$ cat src/rtl/mult_operand_sequencer.sv
// Operand FIFO feeding a pulse-handshake shift-add multiplier; one multiply in flight at a time,
// with the product held in a result register on a valid/ready output stream.
//
// state | meaning
// IDLE  | no multiply in flight; issues the FIFO head when the FIFO is non-empty
// WAIT  | operands held on the multiplier port; waiting for mul_ready or the timeout
// HOLD  | product (or 0 after a timeout) presented until the consumer takes it
module mult_operand_sequencer #(
    parameter int N       = 4,
    parameter int DEPTH   = 4,
    parameter int TIMEOUT = 32
) (
    input  logic                    clk,
    input  logic                    rst_n,
    input  logic                    in_valid,
    output logic                    in_ready,
    input  logic [N-1:0]            in_a,
    input  logic [N-1:0]            in_b,
    output logic                    out_valid,
    input  logic                    out_ready,
    output logic [2*N-1:0]          out_product,
    output logic                    mul_start,
    output logic [N-1:0]            mul_multiplier,
    output logic [N-1:0]            mul_multiplicand,
    input  logic                    mul_ready,
    input  logic [2*N-1:0]          mul_product,
    output logic [$clog2(DEPTH):0]  fifo_count,
    output logic                    busy,
    output logic                    err
);
    localparam int AW = $clog2(DEPTH);
    localparam int CW = $clog2(TIMEOUT + 1);

    localparam logic [AW:0]   FULL_COUNT = DEPTH[AW:0];
    localparam logic [AW:0]   CNT_ONE    = 1;
    localparam logic [CW-1:0] TMO_LAST   = CW'(TIMEOUT - 1);

    typedef enum logic [1:0] {
        S_IDLE = 2'd0,
        S_WAIT = 2'd1,
        S_HOLD = 2'd2
    } state_t;

    state_t          state;
    logic [N-1:0]    mem_a [DEPTH];
    logic [N-1:0]    mem_b [DEPTH];
    logic [AW-1:0]   wr_ptr;
    logic [AW-1:0]   rd_ptr;
    logic [CW-1:0]   tmo_cnt;
    logic            in_en;
    logic            fifo_empty;
    logic            fifo_full;
    logic            push;
    logic            pop;

    assign fifo_empty = (fifo_count == '0);
    assign fifo_full  = (fifo_count == FULL_COUNT);
    // Registered occupancy only: a pop in the same cycle never reopens a full FIFO.
    assign in_ready   = in_en && !fifo_full;
    assign push       = in_valid && in_ready;
    assign pop        = (state == S_IDLE) && !fifo_empty;

    always_ff @(posedge clk) begin
        if (push) begin
            mem_a[wr_ptr] <= in_a;
            mem_b[wr_ptr] <= in_b;
        end
    end

    always_ff @(posedge clk or negedge rst_n) begin
        if (!rst_n) begin
            wr_ptr     <= '0;
            rd_ptr     <= '0;
            fifo_count <= '0;
            in_en      <= 1'b0;
        end else begin
            in_en <= 1'b1;
            if (push) begin
                wr_ptr <= wr_ptr + AW'(1);
            end
            if (pop) begin
                rd_ptr <= rd_ptr + AW'(1);
            end
            case ({push, pop})
                2'b10:   fifo_count <= fifo_count + CNT_ONE;
                2'b01:   fifo_count <= fifo_count - CNT_ONE;
                default: fifo_count <= fifo_count;
            endcase
        end
    end

    always_ff @(posedge clk or negedge rst_n) begin
        if (!rst_n) begin
            state            <= S_IDLE;
            mul_start        <= 1'b0;
            mul_multiplier   <= '0;
            mul_multiplicand <= '0;
            out_valid        <= 1'b0;
            out_product      <= '0;
            tmo_cnt          <= '0;
            busy             <= 1'b0;
            err              <= 1'b0;
        end else begin
            mul_start <= 1'b0;
            case (state)
                S_IDLE: begin
                    if (pop) begin
                        mul_multiplier   <= mem_a[rd_ptr];
                        mul_multiplicand <= mem_b[rd_ptr];
                        mul_start        <= 1'b1;
                        tmo_cnt          <= '0;
                        busy             <= 1'b1;
                        state            <= S_WAIT;
                    end
                end
                S_WAIT: begin
                    tmo_cnt <= tmo_cnt + CW'(1);
                    if (mul_ready) begin
                        out_product <= mul_product;
                        out_valid   <= 1'b1;
                        state       <= S_HOLD;
                    end else if (tmo_cnt == TMO_LAST) begin
                        // A lost multiply still yields one (zero) result beat to keep counts aligned.
                        err         <= 1'b1;
                        out_product <= '0;
                        out_valid   <= 1'b1;
                        state       <= S_HOLD;
                    end
                end
                S_HOLD: begin
                    if (out_ready) begin
                        out_valid <= 1'b0;
                        busy      <= 1'b0;
                        state     <= S_IDLE;
                    end
                end
                default: begin
                    out_valid <= 1'b0;
                    busy      <= 1'b0;
                    state     <= S_IDLE;
                end
            endcase
        end
    end

endmodule
$ cat config.mk
export PLATFORM = asap7
export DESIGN_NAME = mult_operand_sequencer
export DESIGN_NICKNAME = d
export VERILOG_FILES = /design/src/rtl/mult_operand_sequencer.sv
export SDC_FILE = /design/constraint.sdc
export NUM_CORES = 1
export LEC_CHECK = 0
export BUFFER_PORTS_ARGS = -buffer_cell BUFx3_ASAP7_75t_R
export CELL_PAD_IN_SITES_DETAIL_PLACEMENT = 1
export CELL_PAD_IN_SITES_GLOBAL_PLACEMENT = 1
export CORE_MARGIN = 2
export CORE_UTILIZATION = 31
export CORNER = TC
export DETAILED_ROUTE_END_ITERATION = 10
export PLACE_DENSITY = 0.64
export SYNTH_ARGS = -nofsm -noshare
export SYNTH_HDL_FRONTEND = slang
export SYNTH_SLANG_ARGS = --single-unit
$ cat constraint.sdc
# times in ps, capacitances in fF
create_clock -name clk -period 237 [get_ports clk]
set_clock_uncertainty 10 [all_clocks]
set_input_delay 11.85 -clock clk [delete_from_list [all_inputs] [get_ports clk]]
set_output_delay 11.85 -clock clk [all_outputs]
set_load 2 [all_outputs]
==> implementation parameters, run 1 <==
Parameter                              Value

Clock tree
  Clock latency of the later-clocked register in the worst-skew pair    63 ps
  Longest Clk Path Bufs    2
  Htree depth    3
  Clock-pin slew of the registers on the worst-case setup and hold paths    22 ps
  CTS root buffer    BUFx4_ASAP7_75t_R
  TritonCTS clock tree    done
  Clk sinks    68
  Num CTS Buffers    9

Drt
  M3 routed WL    488 µm
  Average wire per cell in the routed design    1.82 µm
  Drt total wl    1050 µm
  Remaining routing DRC violations    0
  Violation count after the first detailed-route iteration    77
  Via count of the routed design    3402
  Count of antenna-violating nets left after detailed routing    0
  M2 Routed Length    478 µm
  Vias per inst    5.91
  M4 WL    56 µm
  DR pass1 iterations    3

Setup path
  Ordered cell list for the critical path    NAND2x2, OA211x2, BUFx12f, AND3x1, AO21x1
  Critical path origin    fifo_count[0]
  Worst endpoint data arrival time    279 ps
  Crit Path Max Fanout    19
  Capture point of the critical path    mem_b[2][3]
  Sort of element at the start of the critical path    flip-flop
  Path type of the worst setup path    reg -> reg
  Reg-to-reg endpoint    mem_b[2][3]
  Buffers plus inverters on the worst setup path    1
  Cell count along the critical path    5
  Slowest Stage Delay on Critical Path    71 ps
  Cell family contributing the most delay on the critical path    flip-flops
  Crit path required time    278 ps
  Standard cell with the maximum stage delay on the critical path    DFFASRHQNx1_ASAP7_75t_R
  Worst reg-to-reg path cell count    5
  Flop-to-flop setup slack    -1 ps
  Worst flop-to-flop path startpoint    fifo_count[0]
  Critical path endpoint category    flip-flop

Floorplan
  Core Area    142 µm²
  # IOs    45
  Starting utilization of the core area    31.8%
  Standard-cell row count    44
  Die height    16.1 µm
  Die area    259 µm²
  Width of the die    16.1 µm

Hold path
  Hold Crit Class    in -> reg

Final layout
  Commonest cells after routing, fill and taps aside    BUFx3_ASAP7_75t_R (65), BUFx2_ASAP7_75t_R (57), INVx1_ASAP7_75t_R (51)
  Fraction of layout cells with a size suffix above 1    42.6%
  Most common cell after layout, fill and taps aside    BUFx3_ASAP7_75t_R
  Layout overhead on the synthesized area    37.2%
  Antenna fix cells    0
  Post-layout instance area    62.1 µm²
  Count of nets after finishing    504
  Final Instance Count excl. Fillers    576

Logic synthesis
  Number of synthesis warnings    1
  Synthesized netlist cell count    317
  Share of synthesized registers carrying an async set or reset    52.9%
  Cell variety after synth    28
  Cell type with the largest total area after synthesis    DFFASRHQNx1_ASAP7_75t_R
  Synthesized area divided by synthesized cell count    0.143 µm²
  Dominant cells by area after synthesis    DFFASRHQNx1_ASAP7_75t_R (30%), DFFHQNx1_ASAP7_75t_R (21%), AO21x1_ASAP7_75t_R (7.5%)
  Netlist area before placement    45.3 µm²
  Synth Register Bits    68
  Sequential share of the synthesized area    50.8%
  Primary FF master, synth    DFFASRHQNx1_ASAP7_75t_R
  Synth top area share    30.1%

Pwr
  Leak    48.1 nW
  Cell Pwr Density    30900 nW/µm²
  Worst voltage drop across the vdd grid    0.00530 V

STA
  Max Clk Rate    4200 MHz
  Setup violations, final    8
  Setup ws final    -1.25 ps
  Hold violation total from the final report    0
  Sum Neg Setup Slack    -3.68 ps
  Final critical-path share of the clock period    101%
  Slew at the pin closest to its max-slew limit    175 ps
  RSZ-0062 raised after global routing    yes
  Time the worst path needs with I/O delays and setup    238 ps
  Relative slew slack    45.3%
  Fin. max-slew vios    0

Place
  Half-perimeter wire length after detailed placement    724 µm
  Post-Place Cell Area    54.4 µm²
  Number of I/O port buffers    44
  Weighted congestion reported at the end of routability-driven placement    0.527
  Number of instances in the placed design    494
  Setup slack after placement    -3.35 ps

Flow run
  Number of violations of the max-capacitance limit    0

Global routing
  Wire length of the first global-routing pass    1650 µm
  Pin count of the biggest net entering global routing    37
  Leftover overflow at the end of global routing    0
  Vias in the first global route    3213
  All-Layer GR Usage    4.96%

Status
  Status    complete, but fails checks
  Violations in the final reports    negative setup slack
## state kept, by name, indices dropped and copies added (netlist names)
signal / cells
fifo_count: 3
mem_b: 16
in_en: 1
out_product: 8
state: 2
mul_multiplicand: 4
err: 1
out_valid: 1
wr_ptr: 2
mul_start: 1
tmo_cnt: 6
mul_multiplier: 4
mem_a: 16
busy: 1
rd_ptr: 2
## cell usage after synthesis (all sizes together), types with 2 or more instances
cell       number
AND2           11
AND3           20
AO21           39
AO32            8
AOI21          16
BUF            14
DFFASRHQN      36
DFFHQN         32
INV            54
NAND2          25
NOR2            2
OA21           10
OA211          19
OA31            2
OAI21           4
OR2             3
OR3             8
OR4             3
OR5             2
XNOR2           6
## kinds of logic (layout without fill, tap and decap cells)
logic type	count (synthesis)	in the layout	synth area share [%]
AO/OA/AOI/OAI	99	99	23.3
XOR/XNOR	7	7	2.48
buffers and inverters	68	202	8.37
flip-flops	68	68	50.8
other	1	37	0.0966
AND/OR/NAND/NOR	74	75	15.0
## layer usage
layer | up-vias | share of wire (%) | GRT usage [%]
M6 | 0 | 0 | 0
M5 | 0 | 2.5 | 1.61
M7 | - | 0 | 0
M3 | 111 | 47 | 9.41
M2 | 1906 | 46 | 11.6
M1 | 1360 | - | -
M4 | 25 | 5.3 | 1.44
## worst min path at each step
stage	from	endpoint	slack, ps	depth (start not counted)
global route	mul_ready	state[0]	3	5
detailed placement	rst_n	in_en	21	1
CTS	mul_ready	state[0]	2	5
finish	mul_ready	state[0]	4	5
global placement	rst_n	in_en	21	1
floorplan	rst_n	busy	-19	0
## power by group
group | switching, mW | internal (mW) | leakage [nW]
registers | 0.0921 | 0.596 | 13.6
clock network | 0.123 | 0.147 | 2.53
logic | 0.443 | 0.516 | 32.0
## metrics by stage
| stage | power, mW | hold WS [ps] | utilization (%) |
|---|---|---|---|
| after floorplan | 1.37 | -19.3 | - |
| after global placement | 1.60 | 21.4 | 38.2 |
| after detailed placement | 1.61 | 21.5 | 38.2 |
| after CTS | 1.91 | 1.66 | 43.0 |
| after global routing | 2.00 | 2.64 | 43.6 |
| final | 1.92 | 4.04 | 43.6 |
## cell type report
type / count / area (µm²)
tap: 88 / 2.57
fill: 930 / 80.3
timing repair buffer: 132 / 11.8
clock buffer: 13 / 1.78
sequential: 68 / 23.0
tie: 37 / 1.62
inverter: 54 / 2.42
clock inverter: 3 / 0.190
multi-input combinational: 181 / 18.8
## worst min-delay path: stages
cell and delay, ps:
BUFx2_ASAP7_75t_R 14, BUFx3_ASAP7_75t_R 17, INVx1_ASAP7_75t_R 6, OA31x2_ASAP7_75t_R 23, AO21x1_ASAP7_75t_R 20
## timing repair
item,4_1_cts,5_1_grt
pin swaps,4,15
hold endpoints to repair,82,0
setup buffers,3,4
hold buffers,57,0
resized for setup,6,6
endpoints found under the setup margin,23,55
cloned,0,2
Power figures use the tool's default switching activity.
==> run 2: changes to the inputs <==
--- a/config.mk
+++ b/config.mk
@@ -12,7 +12,7 @@
 export CORE_UTILIZATION = 31
 export CORNER = TC
 export DETAILED_ROUTE_END_ITERATION = 10
-export PLACE_DENSITY = 0.64
+export PLACE_DENSITY = 0.57
 export SYNTH_ARGS = -nofsm -noshare
 export SYNTH_HDL_FRONTEND = slang
 export SYNTH_SLANG_ARGS = --single-unit
==> constraint.sdc (replaced) <==
# times in ps, capacitances in fF
create_clock -name clk -period 310 [get_ports clk]
set_clock_uncertainty 10 [all_clocks]
set_input_delay 15.5 -clock clk [delete_from_list [all_inputs] [get_ports clk]]
set_output_delay 15.5 -clock clk [all_outputs]
set_load 2 [all_outputs]
==> run 2 against run 1 <==
The run now ends clean. Routed wire length decreased by 0.86%. Maximum frequency decreased by 16%. Sequential cell count unchanged. Largest power group unchanged. Critical path type unchanged. Highest routed layer unchanged.
==> implementation parameters, run 2 (synthesis results as in run 1) <==
Parameter                              Value

Status
  Status    completed

STA
  Relative slew slack    44.1%
  Hold violation total from the final report    0
  Sum Neg Setup Slack    0 ps
  Fin. max-slew vios    0
  Time the worst path needs with I/O delays and setup    283 ps
  Hold slack final    3.49 ps
  Final critical-path share of the clock period    91.3%
  Setup violations, final    0
  Setup ws final    27.1 ps
  Slew at the pin closest to its max-slew limit    179 ps
  RSZ-0062 raised after global routing    no
  Max Clk Rate    3530 MHz

Final layout
  Count of nets after finishing    485
  Layout overhead on the synthesized area    30.2%
  Fraction of layout cells with a size suffix above 1    40.3%
  Commonest cells after routing, fill and taps aside    BUFx2_ASAP7_75t_R (64), INVx1_ASAP7_75t_R (51), BUFx3_ASAP7_75t_R (51)
  Most common cell after layout, fill and taps aside    BUFx2_ASAP7_75t_R
  Filler cell count    923
  Antenna fix cells    0
  Final design utilization    41.4%
  Sequential cell area    23.0 µm²
  Largest registers    mem_a x16, mem_b x16, out_product x8
  Area of the multi-input gates    18.5 µm²

Clock tree
  Clk sinks    68
  Clock-pin slew of the registers on the worst-case setup and hold paths    22 ps
  CTS root buffer    BUFx4_ASAP7_75t_R
  Htree depth    3
  Num CTS Buffers    9
  Clock latency of the later-clocked register in the worst-skew pair    62 ps
  Setup fix buffers added after clock tree synthesis    0
  TritonCTS clock tree    done
  Longest Clk Path Bufs    2

Global routing
  M4 Track Usage GR    1.47%
  Vias in the first global route    3181
  M3 GRT Util    9.51%
  Leftover overflow at the end of global routing    0
  All-Layer GR Usage    5.09%
  Layer with the highest usage    M2
  Pin count of the biggest net entering global routing    37
  Wire length of the first global-routing pass    1670 µm
  GRT M2 Usage    11.8%

Setup path
  Crit path required time    360 ps
  Worst endpoint data arrival time    333 ps
  Ordered cell list for the critical path    NAND2x2, OA211x2, BUFx3, AOI21x1, AO21x1, BUFx2
  Crit Path Max Fanout    19
  Standard cell with the maximum stage delay on the critical path    DFFASRHQNx1_ASAP7_75t_R
  Path type of the worst setup path    reg -> reg
  Sort of element at the start of the critical path    flip-flop
  Slowest Stage Delay on Critical Path    75 ps
  Critical path endpoint category    flip-flop

Pwr
  Cell Pwr Density    23800 nW/µm²
  Sum of internal, switching and leakage power    1.40 mW
  Share of power burned in combinational logic    48.4%
  Clock group share of total power    13.9%
  Fraction of power consumed by sequential logic    37.8%
  Leak    42.5 nW
  Worst voltage drop across the vdd grid    0.00388 V
  Switching power summed over all nets    0.492 mW
  Fraction of power spent switching nets    35.1%
  Internal power consumption    0.910 mW

Drt
  Drt total wl    1040 µm
  Violation count after the first detailed-route iteration    58
  Remaining routing DRC violations    0
  Via count of the routed design    3336
  DR pass1 iterations    4
  Count of antenna-violating nets left after detailed routing    0
  Average wire per cell in the routed design    1.87 µm
  Vias per inst    5.99

Place
  Setup slack after placement    30.8 ps
  Half-perimeter wire length after detailed placement    708 µm
  Number of I/O port buffers    44
  Weighted congestion reported at the end of routability-driven placement    0.528

Floorplan
  Core Area    142 µm²
  Width of the die    16.1 µm
  Die area    259 µm²
  Die height    16.1 µm
  Standard-cell row count    44
  Starting utilization of the core area    31.8%
  # IOs    45

Hold path
  Hold Crit Class    in -> reg

Flow run
  Number of violations of the max-capacitance limit    0
## run 2: cell count changes in the layout (fill, tap and decap cells not counted), moves of 2 or more
cell	before	now
AND2x2_ASAP7_75t_R	8	10
AND2x4_ASAP7_75t_R	3	1
BUFx6f_ASAP7_75t_R	6	0
BUFx3_ASAP7_75t_R	65	51
BUFx2_ASAP7_75t_R	57	64
BUFx12f_ASAP7_75t_R	4	0
## run 2: power by group through the flow
stage          combinational [mW]  sequential, mW  clock, mW
2_1_floorplan               0.507           0.537          0
3_3_place_gp                0.636           0.540          0
3_5_place_dp                0.639           0.541          0
4_1_cts                     0.685           0.531      0.199
5_1_grt                     0.721           0.539      0.207
6_report                    0.678           0.530      0.194
## run 2: layer usage
layer / up-vias / share of wire (%) / routed length, µm
M7: - / 0 / 0
M6: 0 / 0 / 0
M5: 0 / 3.3 / 34
M4: 27 / 6.1 / 63
M3: 111 / 45 / 470
M2: 1877 / 45 / 471
M1: 1321 / - / -
## run 2: worst max-delay path, delay by kind of cell (launching register included)
family / cells / cell delay, ps
flip-flops: 1 / 75
AND/OR/NAND/NOR: 1 / 26
AO/OA/AOI/OAI: 3 / 94
buffers and inverters: 2 / 67
## run 2: worst paths after layout
path	start	endpoint	slack, ps	cells past startpoint
worst max-delay path	fifo_count[0]	mem_a[1][2]	27	6
worst min-delay path	out_ready	state[1]	3	6
worst max register to register	fifo_count[0]	mem_a[1][2]	27	6
worst min register to register	err	err	46	1
max in group asynchronous	rst_n	mul_multiplicand[0]	233	4
min in group asynchronous	rst_n	fifo_count[1]	4	4
## run 2: stage by stage
stage | std cells | instance area, µm²
2_1_floorplan | 353 | 46.8
3_3_place_gp | 478 | 52.5
3_5_place_dp | 478 | 52.5
4_1_cts | 554 | 58.7
5_1_grt | 557 | 58.9
6_report | 557 | 58.9
## run 2: cell type report
| type | instances | area share [%] |
|---|---|---|
| tie cells | 37 | 2.75 |
| well taps | 88 | 4.35 |
| clock inverters | 2 | 0.272 |
| multi-input cells | 180 | 31.3 |
| clock buffers | 14 | 2.87 |
| inverters | 54 | 4.08 |
| flip-flops and latches | 68 | 39.0 |
| repair buffers | 114 | 15.4 |
## run 2: repair_timing
action / in CTS / in global routing
resized for setup: 0 / 0
hold buffers: 60 / 3
endpoints found under the hold margin: 81 / 3
